**config.mk**
```make
export PLATFORM = ihp-sg13g2
export DESIGN_NAME = prime_check_flat
export DESIGN_NICKNAME = d
export VERILOG_FILES = /design/src/rtl/prime_pkg.sv /design/src/rtl/prime_check_if.sv /design/src/rtl/prime_check_divmod.sv /design/src/rtl/prime_check.sv /design/src/flat_wrapper.sv
export SDC_FILE = /design/constraint.sdc
export NUM_CORES = 1
export LEC_CHECK = 0
export BUFFER_PORTS_ARGS = -buffer_cell sg13g2_buf_2
export CORE_MARGIN = 20
export CORE_UTILIZATION = 45
export CTS_CLUSTER_DIAMETER = 200
export DETAILED_ROUTE_END_ITERATION = 6
export GPL_ROUTABILITY_DRIVEN = 0
export PLACE_DENSITY = 0.61
export SYNTH_ARGS = -nofsm -noshare
export SYNTH_HDL_FRONTEND = slang
export SYNTH_SLANG_ARGS = --single-unit
```
**constraint.sdc**
```tcl
create_clock -name clk -period 2.49 [get_ports clk]
set_input_delay 0.1245 -clock clk [delete_from_list [all_inputs] [get_ports clk]]
set_output_delay 0.1245 -clock clk [all_outputs]
set_load 0.01 [all_outputs]
```
**src/rtl/prime_pkg.sv**
```systemverilog
// Shared types and constants for the trial-division primality tester.
// Optional feature macro used by prime_check: PRIME_CHECK_ODD_SKIP_EN.
package prime_pkg;

  localparam int WIDTH_DEF = 16;
  localparam int D_START   = 2;

  typedef enum logic [1:0] {
    IDLE,
    ISSUE,
    WAIT,
    DONE
  } state_t;

endpackage

```
**src/rtl/prime_check_if.sv**
```systemverilog
// Request/result bundle between the prime generator loop (master) and prime_check (slave).
interface prime_check_if #(parameter int WIDTH = prime_pkg::WIDTH_DEF);

  logic             go;
  logic [WIDTH-1:0] n;
  logic             ready;
  logic             is_prime;
  logic [WIDTH-1:0] factor;
  logic [WIDTH-1:0] ndiv;
  logic             error;

  modport master (
    output go, n,
    input  ready, is_prime, factor, ndiv, error
  );

  modport slave (
    input  go, n,
    output ready, is_prime, factor, ndiv, error
  );

endinterface

```
**src/rtl/prime_check_divmod.sv**
```systemverilog
// Unsigned restoring divider, one quotient bit per cycle, go/ready handshake.
// Divide by zero still completes, with error raised.
module divmod #(
  parameter int DATA_W = 16
) (
  input  logic              clk,
  input  logic              rst,
  input  logic              go,
  input  logic [DATA_W-1:0] a,
  input  logic [DATA_W-1:0] b,
  output logic              ready,
  output logic [DATA_W-1:0] q,
  output logic [DATA_W-1:0] r,
  output logic              error
);

  localparam int CNT_W = $clog2(DATA_W + 1);

  logic [DATA_W-1:0] quo;
  logic [DATA_W-1:0] rem;
  logic [DATA_W-1:0] dvs;
  logic [CNT_W-1:0]  cnt;
  logic              ready_q;
  logic              err_q;
  logic [DATA_W:0]   trial;
  logic              take;
  logic              accept;

  assign accept = ready_q && go;
  assign trial  = {rem, quo[DATA_W-1]};
  assign take   = (trial >= {1'b0, dvs});

  always_ff @(posedge clk) begin
    if (rst) begin
      ready_q <= 1'b1;
      cnt     <= '0;
      err_q   <= 1'b0;
    end else if (accept) begin
      ready_q <= 1'b0;
      cnt     <= CNT_W'(DATA_W);
      err_q   <= (b == '0);
    end else if (!ready_q) begin
      cnt <= cnt - CNT_W'(1);
      if (cnt == CNT_W'(1)) ready_q <= 1'b1;
    end
  end

  // Operands and partial results carry no reset; they are only read once ready returns.
  always_ff @(posedge clk) begin
    if (accept) begin
      quo <= a;
      rem <= '0;
      dvs <= b;
    end else if (!ready_q) begin
      rem <= DATA_W'(take ? (trial - {1'b0, dvs}) : trial);
      quo <= {quo[DATA_W-2:0], take};
    end
  end

  assign ready = ready_q;
  assign q     = quo;
  assign r     = rem;
  assign error = err_q;

endmodule

```
**src/rtl/prime_check.sv**
```systemverilog
// Sequential trial-division primality tester driving one divmod instance.
// Build macro PRIME_CHECK_ODD_SKIP_EN: divisors 2,3,5,7,... instead of 2,3,4,5,...
module prime_check
  import prime_pkg::*;
#(
  parameter int WIDTH = WIDTH_DEF
) (
  input  logic           clk,
  input  logic           rst,
  prime_check_if.slave   bus
);

  localparam logic [WIDTH-1:0] D_INIT = WIDTH'(D_START);

  state_t           state;
  logic [WIDTH-1:0] n_q;
  logic [WIDTH-1:0] d_q;
  logic [WIDTH-1:0] ndiv_q;
  logic [WIDTH-1:0] factor_q;
  logic [WIDTH-1:0] res_factor;
  logic             ready_q;
  logic             is_prime_q;
  logic             error_q;
  logic             res_prime;
  logic             dm_go;
  logic             wait_first;

  logic             dm_rst;
  logic             dm_ready;
  logic             dm_error;
  logic [WIDTH-1:0] dm_q;
  logic [WIDTH-1:0] dm_r;

  logic             accept;
  logic             eval;
  logic             advance;

  function automatic logic [WIDTH-1:0] next_div(input logic [WIDTH-1:0] d);
`ifdef PRIME_CHECK_ODD_SKIP_EN
    return (d == D_INIT) ? d + WIDTH'(1) : d + WIDTH'(2);
`else
    return d + WIDTH'(1);
`endif
  endfunction

  assign dm_rst  = ~rst;
  assign accept  = (state == IDLE) && bus.go;
  // The first WAIT cycle still sees the divider's ready from before it took the pulse.
  assign eval    = (state == WAIT) && !wait_first && dm_ready;
  assign advance = eval && !dm_error && !(dm_q < d_q) && (dm_r != '0);

  divmod #(.DATA_W(WIDTH)) u_divmod (
    .clk   (clk),
    .rst   (dm_rst),
    .go    (dm_go),
    .a     (n_q),
    .b     (d_q),
    .ready (dm_ready),
    .q     (dm_q),
    .r     (dm_r),
    .error (dm_error)
  );

  always_ff @(posedge clk or negedge rst) begin
    if (!rst) begin
      state      <= IDLE;
      ready_q    <= 1'b1;
      is_prime_q <= 1'b0;
      factor_q   <= '0;
      ndiv_q     <= '0;
      error_q    <= 1'b0;
      res_prime  <= 1'b0;
      res_factor <= '0;
      dm_go      <= 1'b0;
      wait_first <= 1'b0;
    end else begin
      dm_go <= 1'b0;
      case (state)
        IDLE: begin
          if (bus.go) begin
            ready_q    <= 1'b0;
            ndiv_q     <= '0;
            error_q    <= 1'b0;
            res_prime  <= 1'b0;
            res_factor <= '0;
            state      <= (bus.n < D_INIT) ? DONE : ISSUE;
          end
        end
        ISSUE: begin
          dm_go      <= 1'b1;
          ndiv_q     <= ndiv_q + WIDTH'(1);
          wait_first <= 1'b1;
          state      <= WAIT;
        end
        WAIT: begin
          wait_first <= 1'b0;
          if (eval) begin
            if (dm_error) begin
              error_q <= 1'b1;
              state   <= DONE;
            end else if (dm_q < d_q) begin
              res_prime <= 1'b1;
              state     <= DONE;
            end else if (dm_r == '0) begin
              res_factor <= d_q;
              state      <= DONE;
            end else begin
              state <= ISSUE;
            end
          end
        end
        DONE: begin
          ready_q    <= 1'b1;
          is_prime_q <= res_prime;
          factor_q   <= res_factor;
          state      <= IDLE;
        end
        default: state <= IDLE;
      endcase
    end
  end

  // Candidate and divisor are datapath registers, loaded only under FSM control.
  always_ff @(posedge clk) begin
    if (accept) begin
      n_q <= bus.n;
      d_q <= D_INIT;
    end else if (advance) begin
      d_q <= next_div(d_q);
    end
  end

  assign bus.ready    = ready_q;
  assign bus.is_prime = is_prime_q;
  assign bus.factor   = factor_q;
  assign bus.ndiv     = ndiv_q;
  assign bus.error    = error_q;

endmodule
```
**src/flat_wrapper.sv**
```systemverilog
// flat-port wrapper written by rule: the top's interface ports become plain ports
module prime_check_flat import prime_pkg::*;
#(
  parameter int WIDTH = WIDTH_DEF
)
  (clk, rst, bus_go, bus_n, bus_ready, bus_is_prime, bus_factor, bus_ndiv, bus_error);
  prime_check_if #(.WIDTH(WIDTH)) bus_i ();
  input  logic clk;
  input  logic rst;
  input wire logic [$bits(bus_i.go)-1:0] bus_go;
  input wire logic [$bits(bus_i.n)-1:0] bus_n;
  output wire logic [$bits(bus_i.ready)-1:0] bus_ready;
  output wire logic [$bits(bus_i.is_prime)-1:0] bus_is_prime;
  output wire logic [$bits(bus_i.factor)-1:0] bus_factor;
  output wire logic [$bits(bus_i.ndiv)-1:0] bus_ndiv;
  output wire logic [$bits(bus_i.error)-1:0] bus_error;
  assign bus_i.go = bus_go;
  assign bus_i.n = bus_n;
  assign bus_ready = bus_i.ready;
  assign bus_is_prime = bus_i.is_prime;
  assign bus_factor = bus_i.factor;
  assign bus_ndiv = bus_i.ndiv;
  assign bus_error = bus_i.error;
  prime_check #(.WIDTH(WIDTH)) u_core (.clk(clk), .rst(rst), .bus(bus_i));
endmodule
```
Yosys cells after proc, flatten, opt, wreduce, memory -nomap -nowiden
Cells that the tools add are included.
{"block": "classes", "multipliers": 0, "reduce_logical": 25, "n_lt_le_gt_ge": 3, "div": 0, "n_mux": 33, "addsub": 4, "bitwise": 1, "n_eq_ne": 12, "shift": 0}
{"operator": "$mux 16", "count": 8}
{"operator": "$pmux 16 s2", "count": 2}
{"operator": "$add 16x1->16 const B", "count": 2}
{"operator": "$logic_not 16->1", "count": 2}
{"operator": "$ge 17x16->1", "count": 1}
{"operator": "$lt 16x16->1", "count": 1}
{"operator": "$lt 16x2->1 const B", "count": 1}
{"operator": "$reduce_bool 16->1", "count": 1}
{"operator": "$sub 16x16->16", "count": 1}
{"operator": "$mux 2", "count": 6}
{"operator": "$ne 2x2->1 const B", "count": 6}
{"operator": "$mux 1", "count": 10}
{"operator": "$mux 5", "count": 2}
{"operator": "$pmux 1 s2", "count": 4}
{"operator": "$pmux 2 s4", "count": 1}
{"operator": "$reduce_bool 2->1", "count": 4}
{"operator": "$logic_and 1x1->1", "count": 7}
{"operator": "$reduce_and 2->1", "count": 3}
{"operator": "$reduce_and 6->1", "count": 1}
{"operator": "$eq 5x1->1 const B", "count": 1}
{"operator": "$reduce_and 5->1", "count": 1}
{"operator": "$sub 5x1->5 const B", "count": 1}
{"operator": "$eq 2x2->1 const B", "count": 2}
{"operator": "$ne 2x1->1 const B", "count": 2}
{"operator": "other kinds (6)", "count": 8}
{"block": "totals", "out_inout_bits": 35, "ff_bits": 143, "ramBits": 0, "latch_bits": 0, "elab_cells": 97, "n_memories": 0, "input_bits": 19, "romBits": 0}

Longest topological paths before layout
Gate-level depths: netlist of the first run.
{"block": "depth", "ltp_word": 6, "ltp_mapped": 14}

Modules after synthesis
From an unflattened synthesis of the first run, not the netlist that was laid out.
{"block": "unflattened", "cells_unflattened": 861, "area_unflattened_um2": 14387.4}
{"module": "prime_check", "seq_area_each_um2": 4311.0, "instances": 1, "cells_per_inst": 464, "area_each_um2": 8233.0}
{"module": "divmod", "seq_area_each_um2": 2694.4, "instances": 1, "cells_per_inst": 397, "area_each_um2": 6154.4}

Worst setup path after synthesis of the first run
OpenSTA, ideal clock, no wires.
{"block": "synth_timing", "kind": "register to register", "startpoint": "reg u_core.u_divmod.quo[15], in the netlist u_core.u_divmod.q[15]", "endpoint": "reg u_core.u_divmod.rem[7], in the netlist u_core.u_divmod.r[7]", "path_stages_with_launch": 14, "setup_ns": 0.128, "arrival_ns": 1.696, "path_slack_ns": 0.667, "cell_sequence": "dfrbpq_1 nand2b_1 a221oi_1 a221oi_1 a221oi_1 nand3b_1 a221oi_1 a21oi_2 o21ai_1 buf_4 buf_16 nand4_1 xor2_1 o21ai_1"}
{"block": "synth_between", "elab_chain_len": 2, "elab_cells_between_ends": 3, "cone_classes": "add/sub: 1; order compare: 1; mux: 1"}
{"element": "from (decl)", "line_no": "prime_check_divmod.sv:19", "source": "logic [DATA_W-1:0] quo;"}
{"element": "from (signal assigned)", "line_no": "prime_check_divmod.sv:56", "source": "quo <= {quo[DATA_W-2:0], take};"}
{"element": "$sub 16x16->16 / $ge 17x16->1 (equally long branches)", "line_no": "prime_check_divmod.sv:55, prime_check_divmod.sv:31"}
{"element": "$mux 16 *", "line_no": "prime_check_divmod.sv:55", "source": "rem <= DATA_W'(take ? (trial - {1'b0, dvs}) : trial);"}
{"element": "to (signal assigned)", "line_no": "prime_check_divmod.sv:55"}
{"element": "to (decl)", "line_no": "prime_check_divmod.sv:20", "source": "logic [DATA_W-1:0] rem;"}
Every way passes the cells marked *; elsewhere a longest branch is shown, timed or not.
A chain may end at the register's enable or synchronous reset.

Final worst setup path of the first run
{"block": "layout_timing", "startpoint": "reg u_core.u_divmod.rem[1], in the netlist u_core.u_divmod.r[1]", "endpoint": "reg u_core.u_divmod.rem[11], in the netlist u_core.u_divmod.r[11]"}
{"block": "layout_between", "elab_chain_len": 2, "elab_cells_between_ends": 3, "cone_classes": "add/sub: 1; order compare: 1; mux: 1"}
{"element": "$sub 16x16->16 / $ge 17x16->1 (equally long branches)", "line_no": "prime_check_divmod.sv:55, prime_check_divmod.sv:31"}
{"element": "$mux 16 *", "line_no": "prime_check_divmod.sv:55"}
Marked as above.

==> summary.md, run 1 <==
| Metric | Value |
|---|---|
| Max-fanout violation count | `1` |
| Layout Skew | `approximately 0.015 ns` |
| PwrDens | `526 nW/um^2` |
| Worst R2R Path Depth | `12` |
| Nets | `between 1,000 and 1,500` |
| Number of port buffers | `53` |
| XOR/XNOR Fraction of Synth Area | `around 3.8%` |
| Simple-gate portion of the synthesized area | `between 20% and 30%` |
| Arr. time, crit path | `2.45 ns` |
| # setup viols final | `0` |
| CTS max path bufs | `3` |
| Worst EP required | `2.74 ns` |
| Ports | `54` |
| Max-slew headroom | `87.2%` |
| Vias in the first global route | `6,397` |
| Distinct cells, synth | `38` |
| Via Count | `between 6,000 and 7,000` |
| Worst hold start | `bus_go` |
| Drt first pass iters | `4` |
| Crit. Startpoint | `u_core.u_divmod.r[1]` |
| Top sig layer | `Metal4` |
| Global-route wire length before repair | `41,000 um` |
| Synth warnings | `1` |
| Syn Inst Count | `832` |
| Largest net degree at the start of global routing | `17` |
| DP HPWL | `around 19,000 um` |
| Min Tclk post-route | `2.21 ns` |
| Initial core utilization | `45.8%` |
| Max cap viols | `0` |
| CTS tree | `built` |
| Std cell rows | `46` |
| Post-CTS Setup Bufs | `0` |
| DR iter-0 viols | `324` |
| R2R Path Start | `u_core.u_divmod.r[1]` |
| Peak supply drop | `roughly 9600 uV` |
| Mux cell area share after synthesis | `7.87%` |
| Failing checks | `fanout limit` |
| Startpoint type of the worst setup path | `register` |
| Syn_area_per_cell | `16.9 um^2` |
| Tot GR Track Use | `7.32%` |
| Wire length on Metal4 | `636 um` |
| WHS Path Cells | `4` |
| Worst slew pin tran | `between 0.3 and 0.4 ns` |
| Class of the worst hold path | `input pin to register` |
| Detail Route Antenna Nets | `0` |
| Worst-Skew Late Latency | `0.37 ns` |
| CP Capture Type | `register` |
| Core Box Area | `30,700 um^2` |
| Max Clock Freq | `about 450 MHz` |
| Largest family of logic cells by synthesized area | `simple AND/OR/NAND/NOR gates` |
| RSZ-0062 raised after global routing | `no` |
| Leak | `0.968 uW` |
| Initial antenna violation count | `0` |
| Place WS | `0.312 ns` |
| # fillers | `1,686` |
| Crit path kind | `register to register` |
| Compound-Gate Fraction of Synth Area | `10.2%` |
| Root Driver | `buf_8` |
| Count leader, synth | `dfrbpq_1` |
| CTS Buf Count | `49` |
| Synth Cell Area | `14,100 um^2` |
| Status | `complete, but fails checks` |
| Fin util | `54.9%` |
| Die footprint | `47,000 um^2` |
| Power Total | `~8900 uW` |
| Syn-to-layout area delta | `19.7%` |
| Die width | `217 um` |
| DR vias/cell | `5.84` |
| Critical path fanouts, max | `8` |
| Sequential share of the synthesized area | `between 40 and 50%` |
| Ant diodes | `0` |
| DRC errors left | `0` |
| WL final | `around 25,000 um` |
| WL Metal2 | `13,400 um` |
| Gr ovfl total | `0` |
| Final count of pins violating max slew | `0` |
| Share of post-route cells with drive strength above 1 | `10.7%` |
| Main synth FF type | `dfrbpq_1` |
| # clock sinks | `143` |
| Final hold viol count | `0` |
| Reg clk slew, reported paths | `0.03 ns` |
| PnR worst setup slack | `0.283 ns` |
| Commonest cells in the netlist | `dfrbpq_1 (143), nor2_1 (63), nand2_1 (62)` |
| Metal3 wire length | `approximately 11,000 um` |
| Post-synthesis register bit count | `143` |
| Top cells by area, synth | `dfrbpq_1 (50%), mux2_1 (7.9%), o21ai_1 (3.9%)` |
| Tap cells | `0` |
| Final Cycle Share | `88.6%` |
| Top cell type by total area after synthesis | `dfrbpq_1` |
| Final setup TNS | `0 ns` |
| Htree depth | `5` |
| Post-synth top area share | `49.8%` |
| Post-DR wirelength/cell | `24.0 um` |
| Die height | `217 um` |
[cell families after synthesis]
family / after synthesis
AO/OA/AOI/OAI: 143
AND/OR/NAND/NOR: 340
other: 1
multiplexers: 61
buffers and inverters: 107
flip-flops: 143
XOR/XNOR: 37
[flip-flops by register name (all words and copies together) (netlist names), 5 cells and up]
register,flops
u_core.bus.factor,16
u_core.bus.ndiv,16
u_core.d_q,16
u_core.n_q,16
u_core.res_factor,16
u_core.u_divmod.dvs,16
u_core.u_divmod.q,16
u_core.u_divmod.r,16
u_core.u_divmod.cnt,5
[final timing paths]
kind / endpoint / slack [ns]
max: u_core.u_divmod.r[11] / 0.28
min: u_core.bus.ndiv[14] / 0.11
max reg2reg: u_core.u_divmod.r[11] / 0.28
min reg2reg: u_core.res_factor[1] / 0.29
max in group asynchronous: u_core.wait_first / 1.35
min in group asynchronous: u_core.bus.factor[10] / 0.35
[worst max-delay path: stages, from the launching register on]
cell and delay (ns):
dfrbpq_1 0.24, nand2b_2 0.13, nand3_1 0.15, nand4_1 0.10
a221oi_1 0.13, nand3b_1 0.15, a221oi_1 0.25, a21oi_2 0.12
o21ai_1 0.19, buf_1 0.22, nand4_1 0.16, xnor2_1 0.12
mux2_1 0.11
[per-stage QoR]
step                      instance area [um^2]  hold slack (ns)  instances
final                                    16800            0.110       1055
after global placement                   15000            0.278        973
after detailed placement                 15000            0.283        974
after global routing                     16800           0.0490       1055
after floorplan                          14700            0.205        918
after CTS                                16800           0.0958       1055
[routing by layer]
layer / global-route usage (%) / up-vias
Metal5: 0 / -
Metal3: 11.8 / 81
Metal1: - / 3325
Metal4: 0.159 / 0
Metal2: 18.0 / 2756
[cell type report]
cell class                 instances  area [um^2]  share of cell area [%]
clock buffer                      49         1500                    8.93
inverter                          45          245                    1.45
tie                               87          631                    3.75
timing repair buffer             135         1230                    7.31
multi-input combinational        581         6150                    36.5
clock inverter                    15         81.6                   0.485
sequential                       143         7010                    41.6
[report_power, final]
part | internal [uW] | switching, uW
Clock | 1920 | 821
Combinational | 964 | 1050
Sequential | 3810 | 301
[timing repair]
action | 4_1_cts | 5_1_grt
gates resized for setup | 0 | 0
hold buffers | 17 | 0
hold endpoints to repair | 19 | 0
[placed cells by master, fill, tap and decap left out]
cell           instances
and3_1                 3
nor2b_1               35
dfrbpq_1             143
nand2_2                1
or4_1                  6
a21o_1                 8
nand2_1               62
buf_2                 54
o21ai_1               60
xor2_1                 9
nor3_2                 2
dlygate4sd3_1         17
a22oi_1               15
or4_2                  1
a21oi_1               46
buf_8                 33
nor4_1                 9
nand3_1               55
a221oi_1              12
and2_1                14
mux2_1                61
xnor2_1               28
nor4_2                 1
buf_1                 64
tiehi                 87
nand4_1               20
nor2_1                63
nor3_1                18
or2_1                  4
buf_16                16
and4_1                 3
nand2b_2               2
nand2b_1              26
or3_2                  1
a21oi_2                2
nand3b_1              13
or3_1                  1
inv_1                 60
Note: power is estimated with default switching activity, not from simulation.
==> inputs of run 2 (changes only) <==
--- a/config.mk
+++ b/config.mk
@@ -6,12 +6,14 @@
 export NUM_CORES = 1
 export LEC_CHECK = 0
 export BUFFER_PORTS_ARGS = -buffer_cell sg13g2_buf_2
+export CELL_PAD_IN_SITES_DETAIL_PLACEMENT = 1
+export CELL_PAD_IN_SITES_GLOBAL_PLACEMENT = 1
 export CORE_MARGIN = 20
 export CORE_UTILIZATION = 45
 export CTS_CLUSTER_DIAMETER = 200
 export DETAILED_ROUTE_END_ITERATION = 6
 export GPL_ROUTABILITY_DRIVEN = 0
-export PLACE_DENSITY = 0.61
+export PLACE_DENSITY = 0.73
 export SYNTH_ARGS = -nofsm -noshare
 export SYNTH_HDL_FRONTEND = slang
 export SYNTH_SLANG_ARGS = --single-unit
==> constraint.sdc (replaced) <==
create_clock -name clk -period 2.1 [get_ports clk]
set_input_delay 0.105 -clock clk [delete_from_list [all_inputs] [get_ports clk]]
set_output_delay 0.105 -clock clk [all_outputs]
set_load 0.01 [all_outputs]
==> summary.md, run 2 (synthesis gave the netlist of run 1 again) <==
| Metric | Value |
|---|---|
| Status | `complete, but fails checks` |
| Failing checks | `fanout limit` |
| DRC errors left | `0 (unchanged)` |
| Initial antenna violation count | `0 (unchanged)` |
| Post-DR wirelength/cell | `26.3 um (+9.6%)` |
| Final hold viol count | `0 (unchanged)` |
| Max incr delay on CP | `0.23 ns (-0.02 ns)` |
| Ant diodes | `0 (unchanged)` |
| Tot GR Track Use | `8.10% (+0.78 points)` |
| Via Count | `6,494 (+5.4%)` |
| Std cell rows | `46 (unchanged)` |
| Die width | `217 um (unchanged)` |
| DP HPWL | `20,900 um (+9.9%)` |
| Fin util | `55.9% (+1.1 points)` |
| CTS max path bufs | `3 (unchanged)` |
| Largest net degree at the start of global routing | `17 (unchanged)` |
| DR iter-0 viols | `229 (-29%)` |
| Ports | `54 (unchanged)` |
| Final count of pins violating max slew | `0 (unchanged)` |
| Final Cycle Share | `99.5% (+11 points)` |
| Final Non-Filler Cells | `1,092 (+3.5%)` |
| Reg-to-reg slack, setup | `0.01 ns (-0.27 ns)` |
| Worst EP required | `2.35 ns (-0.39 ns)` |
| Startpoint type of the worst setup path | `register` |
| Layout Skew | `0.00682 ns (-0.00844 ns)` |
| PwrDens | `625 nW/um^2 (+19%)` |
| Crit. Startpoint | `u_core.u_divmod.q[15]` |
| R2R Path Start | `u_core.u_divmod.q[15]` |
| Area occupied by multi-input gates | `6170 um^2 (+0.35%)` |
| WL final | `28,700 um (+13%)` |
| Crit-path slowest cell | `a221oi_1` |
| Vias in the first global route | `6,758 (+5.6%)` |
| Reg area | `7020 um^2 (+0.16%)` |
| Metal3 wire length | `12,100 um (+6.7%)` |
| CTS Buf Count | `49 (unchanged)` |
| Htree depth | `5 (unchanged)` |
| RSZ-0062 raised after global routing | `yes` |
| DR vias/cell | `5.95 (+1.8%)` |
| Hold Slack | `0.0455 ns (-0.0646 ns)` |
| # clock sinks | `143 (unchanged)` |
| Leak | `0.853 uW (-12%)` |
| Nets | `1,098 (+3.5%)` |
| Class of the worst hold path | `input pin to register` |
| Die footprint | `47,000 um^2 (unchanged)` |
| WP buf/inv | `1 (unchanged)` |
| Most common cell after layout, fill and taps aside | `dfrbpq_1` |
| Share of post-route cells with drive strength above 1 | `12.1% (+1.4 points)` |
| Max Clock Freq | `478 MHz (+5.6%)` |
| Root Driver | `buf_8` |
| Worst R2R Path Depth | `12 (unchanged)` |
| Critical path capture point | `u_core.u_divmod.r[11]` |
| Cell Chain, Critical Path | `nand2b_1, a221oi_1, a221oi_1, a221oi_1, nand3b_1, a221oi_1, a21oi_2, o21ai_1, buf_1, nand4_1, xnor2_1, mux2_1` |
| Worst slew pin tran | `0.366 ns (+0.0440 ns)` |
| Critical path fanouts, max | `5 (-3)` |
| Power Total | `10,700 uW (+21%)` |
| Max cap viols | `0 (unchanged)` |
| Reg2reg end | `u_core.u_divmod.r[11]` |
| Arr. time, crit path | `2.34 ns (-0.11 ns)` |
| Gr ovfl total | `0 (unchanged)` |
| WL Metal2 | `16,300 um (+22%)` |
| Reg clk slew, reported paths | `0.03 ns (about the same)` |
| Most frequent CP cell | `a221oi_1` |
| Global-route wire length before repair | `45,000 um (+9.8%)` |
| Syn-to-layout area delta | `22.0%` |
| Drt first pass iters | `6 (+2)` |
| Most frequent cells in the layout | `dfrbpq_1 (137), buf_1 (94), tiehi (87)` |
| Inst Count DP | `994 (+2.1%)` |
| Die height | `217 um (unchanged)` |
| Core Box Area | `30,700 um^2 (unchanged)` |
| Number of port buffers | `53 (unchanged)` |
| Max-fanout violation count | `1 (unchanged)` |
| Detail Route Antenna Nets | `0 (unchanged)` |
| # setup viols final | `0 (unchanged)` |
| Peak supply drop | `6380 uV (-33%)` |
| Worst-Skew Late Latency | `0.37 ns (about the same)` |
| Wire length on Metal4 | `360 um (-43%)` |
| Initial core utilization | `45.8% (unchanged)` |
| Min Tclk post-route | `2.09 ns (-0.116 ns)` |
| CP Capture Type | `register` |
| Crit path depth | `12 (unchanged)` |
| Crit path kind | `register to register` |
| Tap cells | `0 (unchanged)` |
| # fillers | `2,002 (+19%)` |
| CTS tree | `built` |
| Max-slew headroom | `85.4% (-1.8 points)` |
| Top Family by Delay on Critical Path | `compound AO/OA/AOI/OAI gates` |
==> run 2: cell types whose count changed in the layout (fill, tap and decap cells not counted), sizes merged <==
cell         delta
dlygate4sd3     -1
buf            +38
==> run 2: timing repair <==
action,4_1_cts,5_1_grt
setup buffers,1,18
hold buffers,16,0
gates resized for setup,0,13
pin swaps,1,22
endpoints found under the hold margin,16,0
endpoints found under the setup margin,3,18
==> run 2: layout make-up <==
class / count / area share, %
flip-flops and latches: 143 / 40.9
clock inverters: 15 / 0.475
inverters: 45 / 1.44
tie cells: 87 / 3.68
clock buffers: 49 / 8.76
repair buffers: 172 / 8.87
multi-input cells: 581 / 35.9
==> run 2: how the worst min path moves through the flow <==
stage                          from                      to  slack [ns]  depth (start not counted)
5_1_grt                         rst  u_core.u_divmod.cnt[0]        0.03                          3
6_report                        rst  u_core.u_divmod.cnt[0]        0.05                          3
3_3_place_gp    u_core.bus.ndiv[15]     u_core.bus.ndiv[15]        0.28                          1
2_1_floorplan                   rst   u_core.u_divmod.ready        0.19                          1
4_1_cts                         rst  u_core.u_divmod.cnt[0]        0.03                          3
3_5_place_dp   u_core.res_factor[8]    u_core.res_factor[8]        0.29                          2
==> run 2: stage by stage <==
step                TNS (ns)  setup slack [ns]  cell area, um^2
floorplan                  0             0.277            14700
global placement           0            0.0617            15100
detailed placement   -0.0289           -0.0184            15100
CTS                        0            0.0190            17000
global route           -1.28            -0.114            17200
finish                     0           0.00954            17200
==> run 2: metal layers <==
layer	vias to the layer above	global-route usage [%]	part of all wire, %
Metal5	-	0	0
Metal4	0	0.0561	1.3
Metal3	70	12.3	42
Metal2	3029	21.0	57
Metal1	3395	-	-
==> run 2: where the power goes <==
group / switching, uW / internal, uW
clock network: 993 / 2280
registers: 325 / 4520
logic: 1390 / 1230
==> run 2: worst min-delay path: stages <==
cell and delay (ns):
buf_2 0.09, inv_1 0.12, a21oi_1 0.05
